<file path="src/rtl/rv32i_pipe_ctrl.sv">
// Pipeline sequencer for the 5-stage RV32I core: stage enables/flushes, halt/drain/resume
// and stale-fetch discard. Define RV32I_PIPE_PERF_EN to build the stall/flush counters.
module rv32i_pipe_ctrl #(
  parameter int unsigned DRAIN_CYC = 3
) (
  input  logic        clk,
  input  logic        rst_n,
  input  logic        hz_stall,
  input  logic        br_taken,
  input  logic        jal_id,
  input  logic        imem_ready,
  input  logic        dmem_req,
  input  logic        dmem_ready,
  input  logic        halt_req,
  input  logic        resume_req,
  output logic        pc_en,
  output logic        fd_en,
  output logic        de_en,
  output logic        em_en,
  output logic        mw_en,
  output logic        fd_flush,
  output logic        de_flush,
  output logic        halted,
  output logic [31:0] stall_cnt,
  output logic [31:0] flush_cnt
);

  typedef enum logic [1:0] {
    ST_RUN    = 2'd0,
    ST_DRAIN  = 2'd1,
    ST_HALTED = 2'd2
  } state_e;

  localparam logic [1:0] DRAIN_INIT = 2'(DRAIN_CYC - 1);

  state_e     state_q, state_d;
  logic [1:0] drain_cnt_q, drain_cnt_d;
  logic       drop_q, drop_d;
  logic       frozen_s, early_s;
  logic       pc_en_s, fd_en_s, de_en_s, em_en_s, mw_en_s, fd_flush_s, de_flush_s;

  // A pending data access stalls every stage; HALTED has no traffic to wait for.
  assign frozen_s = dmem_req & ~dmem_ready & (state_q != ST_HALTED);

  // Next-state and strobe decode.
  always_comb begin
    state_d     = state_q;
    drain_cnt_d = drain_cnt_q;
    drop_d      = drop_q;
    early_s     = 1'b0;
    pc_en_s     = 1'b0;
    fd_en_s     = 1'b0;
    de_en_s     = 1'b0;
    em_en_s     = 1'b0;
    mw_en_s     = 1'b0;
    fd_flush_s  = 1'b0;
    de_flush_s  = 1'b0;
    case (state_q)
      ST_RUN: begin
        if (!frozen_s) begin
          pc_en_s = 1'b1;
          fd_en_s = 1'b1;
          de_en_s = 1'b1;
          em_en_s = 1'b1;
          mw_en_s = 1'b1;
          if (drop_q && imem_ready) begin
            pc_en_s    = 1'b0;
            fd_flush_s = 1'b1;
            drop_d     = 1'b0;
            early_s    = 1'b1;
          end else if (br_taken) begin
            fd_flush_s = 1'b1;
            de_flush_s = 1'b1;
            drop_d     = drop_q | ~imem_ready;
            early_s    = 1'b1;
          end else if (hz_stall) begin
            pc_en_s    = 1'b0;
            fd_en_s    = 1'b0;
            de_flush_s = 1'b1;
            early_s    = 1'b1;
          end else if (jal_id) begin
            // The in-flight fetch of the old PC cannot be cancelled; remember to drop it.
            fd_flush_s = 1'b1;
            drop_d     = drop_q | ~imem_ready;
          end else if (!imem_ready) begin
            pc_en_s    = 1'b0;
            fd_flush_s = 1'b1;
          end else begin
            pc_en_s    = 1'b1;
          end
          if (halt_req && !early_s) begin
            state_d     = ST_DRAIN;
            drain_cnt_d = DRAIN_INIT;
          end else begin
            state_d     = ST_RUN;
          end
        end else begin
          state_d = ST_RUN;
        end
      end
      ST_DRAIN: begin
        if (!frozen_s) begin
          pc_en_s    = br_taken;
          fd_flush_s = br_taken;
          de_en_s    = 1'b1;
          de_flush_s = 1'b1;
          em_en_s    = 1'b1;
          mw_en_s    = 1'b1;
          if (drain_cnt_q == 2'd0) begin
            state_d = ST_HALTED;
          end else begin
            drain_cnt_d = drain_cnt_q - 2'd1;
          end
        end else begin
          state_d = ST_DRAIN;
        end
      end
      ST_HALTED: begin
        if (resume_req) begin
          state_d = ST_RUN;
        end else begin
          state_d = ST_HALTED;
        end
      end
      default: begin
        state_d = ST_RUN;
      end
    endcase
  end

  // Sequencer state registers.
  always_ff @(posedge clk or negedge rst_n) begin
    if (!rst_n) begin
      state_q     <= ST_RUN;
      drain_cnt_q <= 2'd0;
      drop_q      <= 1'b0;
    end else begin
      state_q     <= state_d;
      drain_cnt_q <= drain_cnt_d;
      drop_q      <= drop_d;
    end
  end

  assign pc_en    = rst_n & pc_en_s;
  assign fd_en    = rst_n & fd_en_s;
  assign de_en    = rst_n & de_en_s;
  assign em_en    = rst_n & em_en_s;
  assign mw_en    = rst_n & mw_en_s;
  assign fd_flush = rst_n & fd_flush_s;
  assign de_flush = rst_n & de_flush_s;
  assign halted   = rst_n & (state_q == ST_HALTED);

`ifdef RV32I_PIPE_PERF_EN
  logic [31:0] stall_cnt_q, flush_cnt_q;
  logic        run_act_s;

  assign run_act_s = (state_q == ST_RUN) & ~frozen_s;

  // Performance counters, free-running and wrapping.
  always_ff @(posedge clk or negedge rst_n) begin
    if (!rst_n) begin
      stall_cnt_q <= 32'd0;
      flush_cnt_q <= 32'd0;
    end else begin
      if (run_act_s && !pc_en_s) begin
        stall_cnt_q <= stall_cnt_q + 32'd1;
      end else begin
        stall_cnt_q <= stall_cnt_q;
      end
      if (run_act_s && (fd_flush_s || de_flush_s)) begin
        flush_cnt_q <= flush_cnt_q + 32'd1;
      end else begin
        flush_cnt_q <= flush_cnt_q;
      end
    end
  end

  assign stall_cnt = stall_cnt_q;
  assign flush_cnt = flush_cnt_q;
`else
  assign stall_cnt = 32'd0;
  assign flush_cnt = 32'd0;
`endif

endmodule

</file>
<file path="config.mk">
export PLATFORM = ihp-sg13g2
export DESIGN_NAME = rv32i_pipe_ctrl
export DESIGN_NICKNAME = d
export VERILOG_FILES = /design/src/rtl/rv32i_pipe_ctrl.sv
export SDC_FILE = /design/constraint.sdc
export NUM_CORES = 1
export LEC_CHECK = 0
export BUFFER_PORTS_ARGS = -buffer_cell sg13g2_buf_2
export CORE_AREA = 25 25 88 91
export CTS_BUF_LIST = sg13g2_buf_2
export DETAILED_ROUTE_END_ITERATION = 10
export DIE_AREA = 0 0 113 116
export PLACE_DENSITY = 0.77
export SLEW_MARGIN = 10
export SYNTH_ARGS = -nofsm -noshare
export SYNTH_HDL_FRONTEND = slang
export SYNTH_SLANG_ARGS = --single-unit
</file>
<file path="constraint.sdc">
create_clock -name clk -period 1.3 [get_ports clk]
set_input_delay 0.26 -clock clk [delete_from_list [all_inputs] [get_ports clk]]
set_output_delay 0.26 -clock clk [all_outputs]
set_load 0.03 [all_outputs]
</file>
==> reports/qor.yml, run 1 <==
status: "complete, no violations"
cts_tree: "done"
fmax_mhz: 881
drt-total-wl_um: 3500
ys_seq_elements: 5
grt_overflow: 0
synth_top_area_share_pct: 41.0
arrival_ps: 880
nets: 144
gp_congestion: 0.551
post-cts-setup-buffers: 0
ys_seq_area_share_pct: 21.0
cts_hold_buffers: 0
wl_per_cell_um: 26.3
p_per_area_mw_per_mm2: 620
die_w_um: 113
critPathLaunchType: "register"
synth_comb_area_leader: "buffers and inverters"
cap_violations: 0
grt_max_degree: 8
clock_latency_ps: 140
die_height_um: 116
rsz0062_at_grt: "false"
drv_fanout: 0
synthSimpleGateAreaFrac_pct: 18.8
die_area_mm2: 0.0131
taps: 0
syn_area_per_cell_um2: 10.2
postSynthCellCount: 115
cts-resized-gates: 0
htreeDepth: 1
cts_buffer_depth: 2
metal3WireLength_um: 1510
viasPerCell: 3.60
power_uw: 816
synth_xor_area_share_pct: 0
vias: 479
n_fill_cell: 291
initial_core_util_pct: 29.1
synth_mux_area_share_pct: 0
grtUsageTotal_pct: 3.58
wl_metal2_um: 1970
hp-class: "input pin to register"
wl_metal4_um: 26
grt_pass1_wl_um: 4730
fp-row-count: 17
ys_warn_count: 1
io_pins: 82
first_pass_iters: 3
cp.required_ps: 1040
fin_crit_sh_pct: 87.3
period_needed_ps: 1140
synth_compound_area_share_pct: 14.3
clk_pin_slew_ps: 40
final_layout_size_suffix_gt1_share_pct: 21.8
cts_root_buf: "buf_2"
n_antenna_cell: 0
place_hpwl_um: 3240
worst_slew_pin_slew_ps: 136
vdd_ir_drop_max_mv: 1.34
power.leakage_nw: 166
yosysTopAreaCell: "buf_1"
yosys-top-cells-area: "buf_1 (41%), dfrbpq_1 (21%), nor3_2 (5.6%)"
fin_skew_ps: 3.10
remaining_drc_errors: 0
rr_worst_depth: 4
fp.coreArea_mm2: 0.00401
cts_sinks: 5
yosysUniqueCellTypes: 22
relSlewSlack_pct: 94.6
antenna_found_initial: 0
setup_tns_ps: 0
hold_depth: 2
cts_buffers: 3
area_delta_synth_final_pct: 12.7
hold_violations: 0
finalNonFillerCells: 133
synth_flop_cell: "dfrbpq_1"
critPathMaxFanout: 6
dpl.cell_count: 129
io_buffers: 17
routed.top_layer: "Metal4"
drtAntennaViolNets: 0
slew_violations: 0
grt_pass1_vias: 542
worst-setup-path-type: "register to primary output"
end_kind: "primary output"
drt_iter0_markers: 75
synth_area_mm2: 0.00117
setup_viol: 0
==> worst max-delay path, stage by stage (launching register included) <==
cell	delay, ps
dfrbpq_1	230
buf_1	120
nor3_1	120
nor2_1	60
nor3_2	70
buf_2	140
==> layout make-up <==
type	instances	area (um^2)	share of cell area, %
clock inverters	1	5.44	0.413
multi-input cells	37	386	29.3
clock buffers	3	27.2	2.07
tie cells	64	464	35.3
flip-flops and latches	5	245	18.6
inverters	5	27.2	2.07
repair buffers	18	161	12.3
==> power breakdown <==
part	total, mW	internal (mW)	switching [mW]
clock	0.0886	0.0476	0.0409
combinational	0.380	0.109	0.271
sequential	0.347	0.299	0.0475
total	0.816	0.456	0.359
==> final timing paths <==
path | start | endpoint | slack (ps)
worst max-delay path | state_q[0]$_DFFE_PN0P_ | pc_en | 160
worst min-delay path | resume_req | state_q[1]$_DFFE_PN0P_ | 260
worst max register to register | drop_q$_DFFE_PN0P_ | drain_cnt_q[0]$_DFFE_PN0P_ | 550
worst min register to register | drop_q$_DFFE_PN0P_ | drop_q$_DFFE_PN0P_ | 320
max in group asynchronous | rst_n | drain_cnt_q[0]$_DFFE_PN0P_ | 930
min in group asynchronous | rst_n | drain_cnt_q[1]$_DFFE_PN0P_ | 350
==> synthesized netlist by cell type, types with 2 or more instances <==
cell type / number
nor3_1: 2
buf_1: 66
nor2_1: 4
o21ai_1: 5
a21oi_1: 6
nand2_1: 3
a21o_1: 3
dfrbpq_1: 5
nor3_2: 4
inv_1: 5
==> placed cells by master (no fill, tap or decap), drive strengths merged, types with 3 or more instances in the layout <==
cell type | netlist | final
a21oi | 7 | 7
nand2 | 4 | 4
nor2 | 5 | 5
dfrbpq | 5 | 5
tielo | 1 | 64
nor3 | 6 | 6
o21ai | 5 | 5
buf | 67 | 21
inv | 5 | 6
a21o | 3 | 3
==> registers in the layout (all words and copies together) (netlist names) <==
register     count
drop_q           1
drain_cnt_q      2
state_q          2
==> cell families (layout without fill, tap and decap cells) <==
group / count (synthesis) / count (layout)
buffers and inverters: 72 / 27
and+or+nand+nor: 21 / 21
AOI/OAI and AO/OA: 16 / 16
DFF: 5 / 5
other: 1 / 64
==> through the flow <==
stage / setup slack (ps) / hold slack, ps / util, % / instance area (um^2)
floorplan: 212 / 282 / - / 1630
CTS: 164 / 254 / 32.9 / 1320
global route: 88.1 / 251 / 32.9 / 1320
detailed placement: 167 / 307 / 32.0 / 1280
finish: 165 / 258 / 32.9 / 1320
global placement: 182 / 301 / 32.0 / 1280
==> layer usage <==
layer / GRT usage (%) / up-vias
Metal1: - / 273
Metal2: 9.14 / 201
Metal3: 5.52 / 5
Metal4: 0 / 0
Metal5: 0 / -
(Power assumes the default switching activity.)
==> run 2: changes to the inputs <==
- GPL_TIMING_DRIVEN: default -> 0
==> reports/qor.yml, run 2 (synthesis gave the netlist of run 1 again) <==
die_area_mm2: 0.0131
initial_core_util_pct: 29.1
vias: 624
crit_buf_inv: 3
critical-path-slowest-cell: "dfrbpq_1"
hold_violations: 0
io_pins: 82
n_fill_cell: 284
io_buffers: 17
cts_sinks: 5
slowest_delay_ps: 180
drv_fanout: 0
grt_pass1_vias: 686
worst_slew_pin_slew_ps: 164
crit_cells: 5
rr_worst_depth: 5
slew_violations: 0
arrival_ps: 950
drt_iter0_markers: 34
crit_chain: "buf_8 -> buf_1 -> nor3_2 -> and2_1 -> buf_2"
nets: 211
place_hpwl_um: 3600
cts-resized-gates: 0
clock_latency_ps: 140
htreeDepth: 1
grtUsageTotal_pct: 4.06
final_cell_mix: "buf_1 (67), tielo (64), buf_2 (20), inv_1 (6), a21oi_1 (6)"
hp-class: "input pin to register"
p_per_area_mw_per_mm2: 483
rsz0062_at_grt: "false"
viasPerCell: 3.12
stdcell_area_mm2: 0.00182
fp-row-count: 17
cap_violations: 0
dp_slack_ps: 167
cp.required_ps: 1040
area_delta_synth_final_pct: 55.7
fin_crit_sh_pct: 92.9
clk_pin_slew_ps: 30
die_height_um: 116
reg_top3: "drain_cnt_q: 2 flops, state_q: 2 flops, drop_q: 1 flops"
critPathLaunchType: "register"
gp_congestion: 0.551
cts_root_buf: "buf_2"
path_delay_family: "buffers and inverters"
power.leakage_nw: 140
cts_buffer_depth: 2
relSlewSlack_pct: 93.4
fin_skew_ps: 0.485
antenna_found_initial: 0
fmax_mhz: 828
dpl.cell_count: 196
status: "complete, no violations"
setup_tns_ps: 0
cts_tree: "done"
post-route-util_pct: 45.4
dpl_cell_area_mm2: 0.00179
drtAntennaViolNets: 0
crit_path_end: "fd_en"
remaining_drc_errors: 0
hold_slack_ps: 258
end_kind: "primary output"
worst_r2r_endpoint: "drop_q$_DFFE_PN0P_"
setup_ws_ps: 92.2
rrSetupSlack_ps: 450
vdd_ir_drop_max_mv: 1.62
final_common_cell: "buf_1"
worst-setup-path-type: "register to primary output"
grt_max_degree: 9
wl_per_cell_um: 19.0
finalNonFillerCells: 200
cts_hold_buffers: 0
grt_overflow: 0
crit_start: "state_q[0]$_DFFE_PN0P_"
critPathMaxFanout: 8
taps: 0
cts_buffers: 3
period_needed_ps: 1210
fp.coreArea_mm2: 0.00401
power_uw: 879
die_w_um: 113
rr_startpoint: "state_q[0]$_DFFE_PN0P_"
setup_viol: 0
final_layout_size_suffix_gt1_share_pct: 15.0
drt-total-wl_um: 3800
n_antenna_cell: 0
post-cts-setup-buffers: 0
grt_pass1_wl_um: 5480
first_pass_iters: 4
==> run 2: area by class of cell <==
type	count	area, um^2	area share (%)
clock inverters	1	5.44	0.299
plain buffers	67	503	27.6
tie cells	64	464	25.5
inverters	5	27.2	1.50
multi-input cells	37	386	21.2
clock buffers	3	27.2	1.50
flip-flops and latches	5	245	13.5
repair buffers	18	161	8.87
==> run 2: how the worst min path moves through the flow <==
stage / from / endpoint / slack, ps / cells past startpoint
floorplan: drop_q$_DFFE_PN0P_ / drop_q$_DFFE_PN0P_ / 280 / 2
global placement: drop_q$_DFFE_PN0P_ / drop_q$_DFFE_PN0P_ / 300 / 2
detailed placement: drop_q$_DFFE_PN0P_ / drop_q$_DFFE_PN0P_ / 310 / 2
CTS: resume_req / state_q[1]$_DFFE_PN0P_ / 260 / 2
global route: resume_req / state_q[1]$_DFFE_PN0P_ / 250 / 2
finish: resume_req / state_q[1]$_DFFE_PN0P_ / 260 / 2
==> run 2: power by group <==
group	internal, mW	total (mW)	switching [mW]
sequential	0.300	0.341	0.0411
combinational	0.160	0.456	0.296
clock	0.0474	0.0831	0.0356
total	0.507	0.879	0.372
==> run 2: metal layers <==
layer / up-vias / global-route usage, % / wire, um
Metal5: - / 0 / 0
Metal4: 0 / 0 / 9
Metal3: 2 / 6.13 / 1580
Metal2: 215 / 10.5 / 2220
Metal1: 407 / - / -
